**config.mk**
```make
export PLATFORM = ihp-sg13g2
export DESIGN_NAME = data_mem_arbiter_flat
export DESIGN_NICKNAME = d
export VERILOG_FILES = /design/src/rtl/data_mem_arbiter_if.sv /design/src/rtl/data_mem_arbiter.sv /design/src/flat_wrapper.sv
export SDC_FILE = /design/constraint.sdc
export NUM_CORES = 1
export LEC_CHECK = 0
export ABC_AREA = 0
export BUFFER_PORTS_ARGS = -buffer_cell sg13g2_buf_4
export CAP_MARGIN = 20
export CORE_MARGIN = 24
export CORE_UTILIZATION = 46
export DETAILED_ROUTE_END_ITERATION = 12
export HOLD_SLACK_MARGIN = 0.05
export PLACE_DENSITY = 0.82
export SLEW_MARGIN = 20
export SYNTH_ARGS = -nofsm -noshare
export SYNTH_HDL_FRONTEND = slang
export SYNTH_SLANG_ARGS = --single-unit
```
**constraint.sdc**
```tcl
create_clock -name clk -period 1 [get_ports clk]
set_input_delay 0.2 -clock clk [delete_from_list [all_inputs] [get_ports clk]]
set_output_delay 0.2 -clock clk [all_outputs]
set_load 0.01 [all_outputs]
```
**src/rtl/data_mem_arbiter_if.sv**
```systemverilog
// data_mem_arbiter_if: two-requester request/response bus plus the memory port.
// The arbiter connects through slave; requesters and the memory model use master.
interface data_mem_arbiter_if #(parameter int ADDR_W = 16, parameter int DATA_W = 32);
   logic              req0_valid, req0_ready, req0_we;
   logic              req1_valid, req1_ready, req1_we;
   logic [ADDR_W-1:0] req0_addr, req1_addr;
   logic [DATA_W-1:0] req0_wdata, req1_wdata;
   logic              rsp0_valid, rsp0_err, rsp1_valid, rsp1_err;
   logic [DATA_W-1:0] rsp0_rdata, rsp1_rdata;
   logic              mem_en, mem_we;
   logic [ADDR_W-1:0] mem_addr;
   logic [DATA_W-1:0] mem_wdata, mem_rdata;
   logic              busy, owner;
   modport slave (
      input  req0_valid, req0_we, req0_addr, req0_wdata,
      input  req1_valid, req1_we, req1_addr, req1_wdata, mem_rdata,
      output req0_ready, req1_ready, rsp0_valid, rsp0_rdata, rsp0_err,
      output rsp1_valid, rsp1_rdata, rsp1_err,
      output mem_en, mem_we, mem_addr, mem_wdata, busy, owner
   );
   modport master (
      output req0_valid, req0_we, req0_addr, req0_wdata,
      output req1_valid, req1_we, req1_addr, req1_wdata, mem_rdata,
      input  req0_ready, req1_ready, rsp0_valid, rsp0_rdata, rsp0_err,
      input  rsp1_valid, rsp1_rdata, rsp1_err,
      input  mem_en, mem_we, mem_addr, mem_wdata, busy, owner
   );
endinterface

```
**src/rtl/data_mem_arbiter.sv**
```systemverilog
// data_mem_arbiter: two-requester arbiter serialising single transactions onto one memory port.
// Synchronous active-low reset; every output is held at 0 while rst_n is low.
module data_mem_arbiter #(
   parameter int ADDR_W     = 16,
   parameter int DATA_W     = 32,
   parameter int MEM_LAT    = 1,
   parameter int MEM_DEPTH  = 256,
   parameter int FIXED_PRIO = 0
) (
   input logic clk,
   input logic rst_n,
   data_mem_arbiter_if.slave bus
);
   typedef enum logic [1:0] {IDLE, ISSUE, WAIT, RESP} state_t;
   state_t            state, state_nx;
   logic              last_grant, sel, acc, l_we, l_err, l_owner, rsp, issue;
   logic [ADDR_W-1:0] sel_addr, l_addr;
   logic [DATA_W-1:0] l_wdata, l_rdata, rdata;
   logic [2:0]        cnt;
   always_comb begin
      sel      = !bus.req0_valid ? 1'b1 : !bus.req1_valid ? 1'b0 : (FIXED_PRIO != 0) ? 1'b0 : !last_grant;
      acc      = rst_n && state == IDLE && (bus.req0_valid || bus.req1_valid);
      sel_addr = sel ? bus.req1_addr : bus.req0_addr;
   end
   always_ff @(posedge clk) begin
      if (!rst_n) begin
         state      <= IDLE;
         last_grant <= 1'b1;
         l_owner    <= 1'b0;
         l_we       <= 1'b0;
         l_err      <= 1'b0;
         l_addr     <= '0;
         l_wdata    <= '0;
         l_rdata    <= '0;
         cnt        <= '0;
      end else begin
         state <= state_nx;
         if (acc) begin
            last_grant <= sel;
            l_owner    <= sel;
            l_we       <= sel ? bus.req1_we : bus.req0_we;
            l_addr     <= sel_addr;
            l_wdata    <= sel ? bus.req1_wdata : bus.req0_wdata;
            l_err      <= {1'b0, sel_addr} >= (ADDR_W+1)'(MEM_DEPTH);
         end
         if (state == ISSUE) cnt <= 3'(MEM_LAT);
         else if (state == WAIT) cnt <= cnt - 3'd1;
         if (state == WAIT && cnt == 3'd1) l_rdata <= bus.mem_rdata;
      end
   end
   always_comb
      state_nx = state == IDLE  ? (acc ? ISSUE : IDLE) :
                 state == ISSUE ? ((l_we || l_err) ? RESP : WAIT) :
                 state == WAIT  ? (cnt == 3'd1 ? RESP : WAIT) : IDLE;
   always_comb begin
      issue          = rst_n && state == ISSUE;
      rsp            = rst_n && state == RESP;
      rdata          = (rsp && !l_we && !l_err) ? l_rdata : '0;
      bus.req0_ready = acc && !sel;
      bus.req1_ready = acc && sel;
      bus.busy       = rst_n && state != IDLE;
      bus.owner      = rst_n && l_owner;
      bus.mem_en     = issue && !l_err;
      bus.mem_we     = issue && !l_err && l_we;
      bus.mem_addr   = issue ? l_addr : '0;
      bus.mem_wdata  = issue ? l_wdata : '0;
      bus.rsp0_valid = rsp && !l_owner;
      bus.rsp1_valid = rsp && l_owner;
      bus.rsp0_rdata = l_owner ? '0 : rdata;
      bus.rsp1_rdata = l_owner ? rdata : '0;
      bus.rsp0_err   = rsp && !l_owner && l_err;
      bus.rsp1_err   = rsp && l_owner && l_err;
   end
endmodule

```
**src/flat_wrapper.sv**
```systemverilog
// flat-port wrapper written by rule: the top's interface ports become plain ports
module data_mem_arbiter_flat 
#(
   parameter int ADDR_W     = 16,
   parameter int DATA_W     = 32,
   parameter int MEM_LAT    = 1,
   parameter int MEM_DEPTH  = 256,
   parameter int FIXED_PRIO = 0
)
  (clk, rst_n, bus_req0_valid, bus_req0_we, bus_req0_addr, bus_req0_wdata, bus_req1_valid, bus_req1_we, bus_req1_addr, bus_req1_wdata, bus_mem_rdata, bus_req0_ready, bus_req1_ready, bus_rsp0_valid, bus_rsp0_rdata, bus_rsp0_err, bus_rsp1_valid, bus_rsp1_rdata, bus_rsp1_err, bus_mem_en, bus_mem_we, bus_mem_addr, bus_mem_wdata, bus_busy, bus_owner);
  data_mem_arbiter_if #(.ADDR_W(ADDR_W), .DATA_W(DATA_W)) bus_i ();
  input logic clk;
  input logic rst_n;
  input wire logic [$bits(bus_i.req0_valid)-1:0] bus_req0_valid;
  input wire logic [$bits(bus_i.req0_we)-1:0] bus_req0_we;
  input wire logic [$bits(bus_i.req0_addr)-1:0] bus_req0_addr;
  input wire logic [$bits(bus_i.req0_wdata)-1:0] bus_req0_wdata;
  input wire logic [$bits(bus_i.req1_valid)-1:0] bus_req1_valid;
  input wire logic [$bits(bus_i.req1_we)-1:0] bus_req1_we;
  input wire logic [$bits(bus_i.req1_addr)-1:0] bus_req1_addr;
  input wire logic [$bits(bus_i.req1_wdata)-1:0] bus_req1_wdata;
  input wire logic [$bits(bus_i.mem_rdata)-1:0] bus_mem_rdata;
  output wire logic [$bits(bus_i.req0_ready)-1:0] bus_req0_ready;
  output wire logic [$bits(bus_i.req1_ready)-1:0] bus_req1_ready;
  output wire logic [$bits(bus_i.rsp0_valid)-1:0] bus_rsp0_valid;
  output wire logic [$bits(bus_i.rsp0_rdata)-1:0] bus_rsp0_rdata;
  output wire logic [$bits(bus_i.rsp0_err)-1:0] bus_rsp0_err;
  output wire logic [$bits(bus_i.rsp1_valid)-1:0] bus_rsp1_valid;
  output wire logic [$bits(bus_i.rsp1_rdata)-1:0] bus_rsp1_rdata;
  output wire logic [$bits(bus_i.rsp1_err)-1:0] bus_rsp1_err;
  output wire logic [$bits(bus_i.mem_en)-1:0] bus_mem_en;
  output wire logic [$bits(bus_i.mem_we)-1:0] bus_mem_we;
  output wire logic [$bits(bus_i.mem_addr)-1:0] bus_mem_addr;
  output wire logic [$bits(bus_i.mem_wdata)-1:0] bus_mem_wdata;
  output wire logic [$bits(bus_i.busy)-1:0] bus_busy;
  output wire logic [$bits(bus_i.owner)-1:0] bus_owner;
  assign bus_i.req0_valid = bus_req0_valid;
  assign bus_i.req0_we = bus_req0_we;
  assign bus_i.req0_addr = bus_req0_addr;
  assign bus_i.req0_wdata = bus_req0_wdata;
  assign bus_i.req1_valid = bus_req1_valid;
  assign bus_i.req1_we = bus_req1_we;
  assign bus_i.req1_addr = bus_req1_addr;
  assign bus_i.req1_wdata = bus_req1_wdata;
  assign bus_i.mem_rdata = bus_mem_rdata;
  assign bus_req0_ready = bus_i.req0_ready;
  assign bus_req1_ready = bus_i.req1_ready;
  assign bus_rsp0_valid = bus_i.rsp0_valid;
  assign bus_rsp0_rdata = bus_i.rsp0_rdata;
  assign bus_rsp0_err = bus_i.rsp0_err;
  assign bus_rsp1_valid = bus_i.rsp1_valid;
  assign bus_rsp1_rdata = bus_i.rsp1_rdata;
  assign bus_rsp1_err = bus_i.rsp1_err;
  assign bus_mem_en = bus_i.mem_en;
  assign bus_mem_we = bus_i.mem_we;
  assign bus_mem_addr = bus_i.mem_addr;
  assign bus_mem_wdata = bus_i.mem_wdata;
  assign bus_busy = bus_i.busy;
  assign bus_owner = bus_i.owner;
  data_mem_arbiter #(.ADDR_W(ADDR_W), .DATA_W(DATA_W), .MEM_LAT(MEM_LAT), .MEM_DEPTH(MEM_DEPTH), .FIXED_PRIO(FIXED_PRIO)) u_core (.clk(clk), .rst_n(rst_n), .bus(bus_i));
endmodule
```
== After elaboration in Yosys (flattened, before gate mapping) ==
Index checks and enable logic that the tools add are counted.

* Input port bits: 134
* Register bits after elaboration: 89
* Output and inout bits: 122

* Order comparisons: 1
* $add $sub $neg: 1
* Equality and inequality tests: 4
* Mux-type cells: 18
* Reductions and logical operators: 28
* Bitwise logic cells: 1

{| class="wikitable"
|+ Operators by type and width
! kind !! count
|-
| $mux 32 || 5
|-
| $mux 16 || 2
|-
| $logic_and 1x1->1 || 17
|-
| $ge 16x9->1 const B || 1
|-
| $mux 1 || 8
|-
| $mux 2 || 3
|-
| $logic_not 1->1 || 5
|-
| $eq 2x2->1 const B || 2
|-
| $reduce_bool 2->1 || 2
|-
| $eq 3x1->1 const B || 1
|-
| $sub 3x1->3 const B || 1
|-
| $eq 2x1->1 const B || 1
|-
| $logic_not 2->1 || 1
|-
| $logic_or 1x1->1 || 2
|-
| $reduce_or 2->1 || 1
|-
| $not 1->1 || 1
|}

== Logic depth before layout (Yosys ltp) ==
Gate-level depths: netlist of the first run.

* Depth after elaboration: 6
* Depth in mapped cells: 8

== Worst setup path after synthesis of the first run ==
OpenSTA, ideal clock, no wires.

* Path kind: reg2out
* Start: register u_core.state[1]
* End: output port bus_rsp1_rdata[10]
* Buffers on the path: 3
* Path slack: -0.082 ns
* Cell stages (with the launch flop): 8
* Required time: 0.800 ns
* Arrival time: 0.882 ns
* Cells stage by stage: dfrbpq_1 buf_8 nand2_1 nor2_1 and2_1 buf_2 buf_8 and2_1

* Cells in the longest elaborated chain, start to end: 6

{| class="wikitable"
|+ RTL lines
! what !! RTL line !! source
|-
| start, declared || data_mem_arbiter.sv:15 || <nowiki>state_t state, state_nx;</nowiki>
|-
| start signal, assigned || data_mem_arbiter.sv:37 || <nowiki>state <= state_nx;</nowiki>
|-
| $eq 2x2->1 || data_mem_arbiter.sv:57 || <nowiki>rsp = rst_n && state == RESP;</nowiki>
|-
| $logic_and 1x1->1 || data_mem_arbiter.sv:57 ||
|-
| $logic_and 1x1->1 (2 in a row) || data_mem_arbiter.sv:58 || <nowiki>rdata = (rsp && !l_we && !l_err) ? l_rdata : '0;</nowiki>
|-
| $mux 32 || data_mem_arbiter.sv:58 ||
|-
| $mux 32 || data_mem_arbiter.sv:70 || <nowiki>bus.rsp1_rdata = l_owner ? rdata : '0;</nowiki>
|-
| end, declared || flat_wrapper.sv:29 || <nowiki>output wire logic [$bits(bus_i.rsp1_rdata)-1:0] bus_rsp1_rdata;</nowiki>
|}

Every way passes these cells.

== Worst setup path after layout of the first run ==
* Start: register u_core.l_owner
* End: output port bus_rsp0_rdata[13]

* Cells in the longest elaborated chain, start to end: 1

{| class="wikitable"
|+ RTL lines
! what !! RTL line !! source
|-
| start, declared || data_mem_arbiter.sv:16 || <nowiki>logic last_grant, sel, acc, l_we, l_err, l_owner, rsp, issue;</nowiki>
|-
| start signal, assigned || data_mem_arbiter.sv:40 || <nowiki>l_owner <= sel;</nowiki>
|-
| $mux 32 || data_mem_arbiter.sv:69 || <nowiki>bus.rsp0_rdata = l_owner ? '0 : rdata;</nowiki>
|-
| end, declared || flat_wrapper.sv:26 || <nowiki>output wire logic [$bits(bus_i.rsp0_rdata)-1:0] bus_rsp0_rdata;</nowiki>
|}

Every way passes these cells.

==> flow_summary.ini, run 1 <==
[synthesis]
synth_top_area_frac = 0.432
ys_top_cells_by_area = dfrbpq_1, and2_1, nor3_1
ys_seq_elements = 89
yosysWarnings = 1
syn_avg_cell_area_um2 = 14.4
ys_seq_area_frac = 0.432
syn-cell-area_um2 = 10100
synthCells = 702
synth_cell_types = 27
yosys.area.top_type = dfrbpq_1

[run_status]
run_status = complete, but fails checks
violations = max-fanout violations, negative setup slack

[critical_path]
startpoint_type = register
r2r_setup_slack_ps = -360
r2r_end = u_core.l_wdata[11]$_SDFFE_PN0P_
worstPathCellList = buf_8, nor3_2, and2_1, buf_8, buf_8, and2_1, buf_4
cp_num_cells = 7
critPathTopFamily = buffers and inverters
r2r_start = u_core.state[0]$_SDFF_PN0_
crit_start = u_core.l_owner$_SDFFE_PN0P_
critPathSlowestCell = dfrbpq_2
crit_required_ps = 800
critPathMaxStageDelay_ps = 210
crit_top_cell = buf_8
crit_fanout = 6
path_buf_inv = 4
endpoint = bus_rsp0_rdata[13]
cp.arrival_ps = 1250
criticalPathCategory = reg2out
rr_worst_depth = 10
endpoint_kind = output port

[route]
vias = 7020
wl_per_cell_um = 34.0
route.final.wire_length_mm = 39.7
vias_per_cell = 6.00
dr.pass1.iters = 5
route.detailed.drc = 0
drt-initial-drc-count = 756
ant_nets = 0

[cts]
cts_buffers = 17
clk_latency_ps = 300
htreeDepth = 4
clock-root-buffer = buf_8
cts_hold_buf = 0
cts_tree = built
cts_sinks = 89
clk_pin_slew_ps = 30
clockBufferDepth = 2

[power_and_ir_drop]
combPwrFrac = 0.198
ir_drop_v = 0.0113
p_clk_frac = 0.325
intPower_mw = 8.83
seq_power_share = 0.477
switching_share = 0.206
p_sw_mw = 2.29
power_mw = 11.1
p_leak_nw = 417
powerDensity_nw_per_um2 = 587

[placed_design]
placed_cell_area_um2 = 15300
place_hpwl_mm = 24.5
port_buffers = 255
dp_slack_ps = -177
place_congestion = 0.610

[floorplanning]
dieArea_um2 = 38400
core-area_um2 = 21200
die_h_um = 196
die_w_um = 196
tapCellCount = 0
rows = 38
ios = 256
initial_core_util = 0.475

[timing]
rsz0062_at_grt = true
relSlewSlack = 0.907
skew_ps = 5.62
setup_slack_ps = -448
post-route-period-util = 1.45
clock.fmax_mhz = 691
hold_violations = 0
min_period_ps = 1450
holdWs_ps = 73.9
tightestPinTransition_ps = 233
setup_viol = 207
drv_fanout = 1
slew_viol_final = 0

[final_layout]
syn2layout_area_growth_pct = 87.9
fin_util = 0.892
diodes = 0
fin_nets = 1299
finalInstanceArea_um2 = 18900
drive_above_1_share = 0.485

[global_routing]
grt_pass1_vias = 6605
grt_pass1_wl_mm = 51.1
grt_max_degree = 17
antenna_found_initial = 0
grt_use_total = 0.117
grt-ovfl-total = 0

[run]
max_cap_violations = 0

[min_path]
min_path_type = in2reg
## kinds of logic (layout without fill, tap and decap cells)
logic type,count (synthesis),after routing,synth area share
flops,89,89,0.432
simple gates,402,402,0.360
buf+inv,111,491,0.107
other cells,1,89,0.000720
mux,8,8,0.0144
compound gates,91,91,0.0849
## flip-flops by register name, indices dropped and copies added, names as in the netlist, 2 cells and up
signal,flops
u_core.l_rdata,32
u_core.l_wdata,32
u_core.l_addr,16
u_core.cnt,3
u_core.state,2
## power groups by stage
stage / clock (mW) / combinational [mW] / sequential (mW)
6_report: 3.61 / 2.20 / 5.31
5_1_grt: 3.76 / 2.32 / 5.32
4_1_cts: 3.57 / 1.89 / 5.27
3_5_place_dp: 0 / 1.38 / 5.30
3_3_place_gp: 0 / 1.35 / 5.29
2_1_floorplan: 0 / 0.730 / 5.27
## layout by cell type, fill, tap and decap left out, types with 18 or more instances in the layout
master / instances
and2_1: 89
inv_1: 52
buf_1: 57
a21oi_1: 67
nor2_1: 21
buf_4: 194
buf_8: 120
nor2_2: 49
and3_1: 42
and2_2: 21
nand2_1: 18
nand2_2: 27
tiehi: 89
buf_16: 40
buf_2: 27
nor3_2: 69
dfrbpq_1: 86
nand2b_1: 34
## metal layers
| metal | vias up | routed length [um] | track usage |
|---|---|---|---|
| Metal1 | 3205 | - | - |
| Metal2 | 3422 | 21400 | 0.316 |
| Metal3 | 386 | 15000 | 0.161 |
| Metal4 | 7 | 3360 | 0.0115 |
| Metal5 | - | 14 | 0 |
## cell usage after synthesis
master,count
nand2b_2,1
buf_1,20
nor4_1,5
or2_1,1
nand2b_1,35
or3_1,1
buf_2,19
buf_8,15
nor4_2,1
dfrbpq_1,89
nand2_1,45
a21o_1,8
nor3_2,1
nand3_1,3
tiehi,1
nor3_1,85
nor2_1,70
a21oi_1,79
inv_1,45
o21ai_1,3
inv_2,1
nor2b_1,1
a22oi_1,1
buf_4,11
and2_1,110
mux2_1,8
and3_1,43
## layout make-up
class	instances	area, um^2
repair buffers	421	7370
multi-input cells	501	5520
flip-flops and latches	89	4370
fillers	557	2290
clock buffers	17	749
tie cells	89	646
inverters	46	252
clock inverters	7	38.1
## how the worst min path moves through the flow
stage	from	to	slack (ps)	cells past startpoint
after floorplan	u_core.l_rdata[10]$_SDFFE_PN0P_	u_core.l_rdata[10]$_SDFFE_PN0P_	290	2
after global placement	u_core.l_wdata[16]$_SDFFE_PN0P_	u_core.l_wdata[16]$_SDFFE_PN0P_	300	2
after detailed placement	u_core.l_wdata[12]$_SDFFE_PN0P_	u_core.l_wdata[12]$_SDFFE_PN0P_	300	2
after CTS	bus_mem_rdata[3]	u_core.l_rdata[3]$_SDFFE_PN0P_	50	3
after global routing	bus_mem_rdata[2]	u_core.l_rdata[2]$_SDFFE_PN0P_	60	3
final	bus_mem_rdata[29]	u_core.l_rdata[29]$_SDFFE_PN0P_	70	3
## worst register-to-register path: stages (launching register included)
cell and delay (ps):
dfrbpq_2 200, buf_1 90, nor2_2 80, buf_1 80, buf_2 80, buf_8 80, and3_2 210, buf_16 120
buf_16 80, nor2_1 40, nor3_1 150
## through the flow
stage          std cells  TNS, ps
2_1_floorplan        790    -1450
3_3_place_gp        1111   -10460
3_5_place_dp        1113   -15100
4_1_cts             1169   -59850
5_1_grt             1170   -80010
6_report            1170   -66110
## repair_timing
action                     CTS  global route
cloned                       0             0
hold endpoints to repair     0             0
setup endpoints to repair  202           211
setup buffers               34            14
gates resized for setup    243           125
pin swaps                   77            45
Power figures use the tool's default switching activity.
==> run 2, diff against run 1 <==
Settings changed: RECOVER_POWER set to 25.
==> run 2 against run 1 <==
Net effect:
- the run still ends with max-fanout violations, negative setup slack unresolved
- design area barely moved
- sequential share of layout area barely moved
- critical path depth did not move
- worst hold slack improved by 1.1 ps
- maximum frequency barely moved
- clock skew barely moved
- final cell count did not move
- critical path type unchanged
- highest routed layer is now Metal4
==> flow_summary.ini, run 2 (synthesis gave the netlist of run 1 again) <==
[run_status]
run_status = complete, but fails checks
violations = max-fanout violations, negative setup slack

[floorplanning]
ios = 256
initial_core_util = 0.475
die_w_um = 196
die_h_um = 196
core-area_um2 = 21200
rows = 38
dieArea_um2 = 38400
tapCellCount = 0

[route]
route.final.wire_length_mm = 39.7
vias = 7006
wl_per_cell_um = 34.0
dr.pass1.iters = 5
drt-initial-drc-count = 723
ant_nets = 0
vias_per_cell = 5.99
route.detailed.drc = 0

[timing]
min_period_ps = 1450
holdWs_ps = 75.1
post-route-period-util = 1.45
setup_slack_ps = -448
tns_ps = -66770
tightestPinTransition_ps = 234
rsz0062_at_grt = true
skew_ps = 5.53
relSlewSlack = 0.907
slew_viol_final = 0
setup_viol = 207
hold_violations = 0
drv_fanout = 1
clock.fmax_mhz = 691

[power_and_ir_drop]
switching_share = 0.206
powerDensity_nw_per_um2 = 587
ir_drop_v = 0.0113
intPower_mw = 8.83
combPwrFrac = 0.198
p_sw_mw = 2.29
power_mw = 11.1
p_clk_frac = 0.325
p_leak_nw = 417
seq_power_share = 0.477

[final_layout]
final_common_cell = buf_4
diodes = 0
mostFrequentLayoutCells = buf_4, buf_8, and2_1, tiehi, dfrbpq_1
reg_top3 = u_core.l_rdata x32, u_core.l_wdata x32, u_core.l_addr x16
drive_above_1_share = 0.485
fin_nets = 1299
fillers = 558
layoutNonFillerInstCount = 1170
syn2layout_area_growth_pct = 87.8

[global_routing]
grt-ovfl-total = 0
grt_use_total = 0.117
grt_pass1_vias = 6605
grt_max_degree = 17
metal3_usage = 0.161
antenna_found_initial = 0
busiest_layer = Metal2
grt_pass1_wl_mm = 51.1
use_metal2 = 0.316
use_metal4 = 0.0115

[min_path]
min_path_type = in2reg
holdPathEnd = u_core.l_rdata[29]$_SDFFE_PN0P_
min_from = bus_mem_rdata[29]
min_path_cells = 3

[run]
max_cap_violations = 0

[cts]
cts_tree = built
clock-root-buffer = buf_8
cts_sinks = 89
cts_buffers = 17
clockBufferDepth = 2
htreeDepth = 4
cts_hold_buf = 0
clk_pin_slew_ps = 30
clk_latency_ps = 300

[placed_design]
port_buffers = 255
dp_cells = 1113
place_congestion = 0.610
dp_slack_ps = -177
place_hpwl_mm = 24.5

[critical_path]
startpoint_type = register
crit_required_ps = 800
endpoint_kind = output port
r2r_end = u_core.l_wdata[11]$_SDFFE_PN0P_
criticalPathCategory = reg2out
r2r_start = u_core.state[0]$_SDFF_PN0_
cp.arrival_ps = 1250
rr_worst_depth = 10
crit_fanout = 6
r2r_setup_slack_ps = -360
run 2: cell types whose count changed in the layout (fill, tap and decap cells not counted):
cell   change
buf_2      -1
buf_1      +1
run 2: power by group through the flow:
stage	logic [mW]	registers (mW)	clock network, mW
after floorplan	0.730	5.27	0
after CTS	1.89	5.27	3.57
after global placement	1.35	5.29	0
after global routing	2.32	5.32	3.76
after detailed placement	1.38	5.30	0
final	2.20	5.31	3.61
run 2: layer usage:
layer | part of all wire | vias to the layer above | wire length, um
Metal5 | 0 | - | 0
Metal4 | 0.080 | 0 | 3170
Metal2 | 0.54 | 3410 | 21600
Metal3 | 0.38 | 391 | 15000
Metal1 | - | 3205 | -
run 2: worst max path at each step:
stage,startpoint,endpoint,slack [ps]
floorplan,u_core.state[0]$_SDFF_PN0_,bus_rsp0_rdata[10],-40
CTS,u_core.l_owner$_SDFFE_PN0P_,bus_rsp0_rdata[22],-380
finish,u_core.l_owner$_SDFFE_PN0P_,bus_rsp0_rdata[13],-450
detailed placement,u_core.state[0]$_SDFF_PN0_,u_core.state[0]$_SDFF_PN0_,-180
global route,u_core.l_owner$_SDFFE_PN0P_,bus_rsp0_rdata[6],-520
global placement,rst_n,bus_rsp1_rdata[18],-90
run 2: final cells by class:
cell class,count,area [um^2],area share
Clock buffer,17,749,0.0396
Clock inverter,7,38.1,0.00201
Inverter,46,252,0.0133
Multi-Input combinational cell,501,5520,0.292
Sequential cell,89,4370,0.230
Tie cell,89,646,0.0341
Timing Repair Buffer,421,7370,0.389
run 2: what timing repair did:
item	in CTS	in global routing
endpoints found under the setup margin	202	211
pin swaps	77	45
setup buffers	34	14
gates resized for setup	243	125
run 2: worst max-delay path, cell delays in order (launching register included):
cell and delay [ps]:
dfrbpq_2 210, buf_8 90, nor3_2 110, and2_1 140
buf_8 110, buf_8 80, and2_1 110, buf_4 110
run 2: per-stage QoR:
step	utilization	instance area (um^2)
finish	0.892	18900
global placement	0.717	15200
floorplan	-	10800
CTS	0.848	18000
global route	0.892	18900
detailed placement	0.718	15300
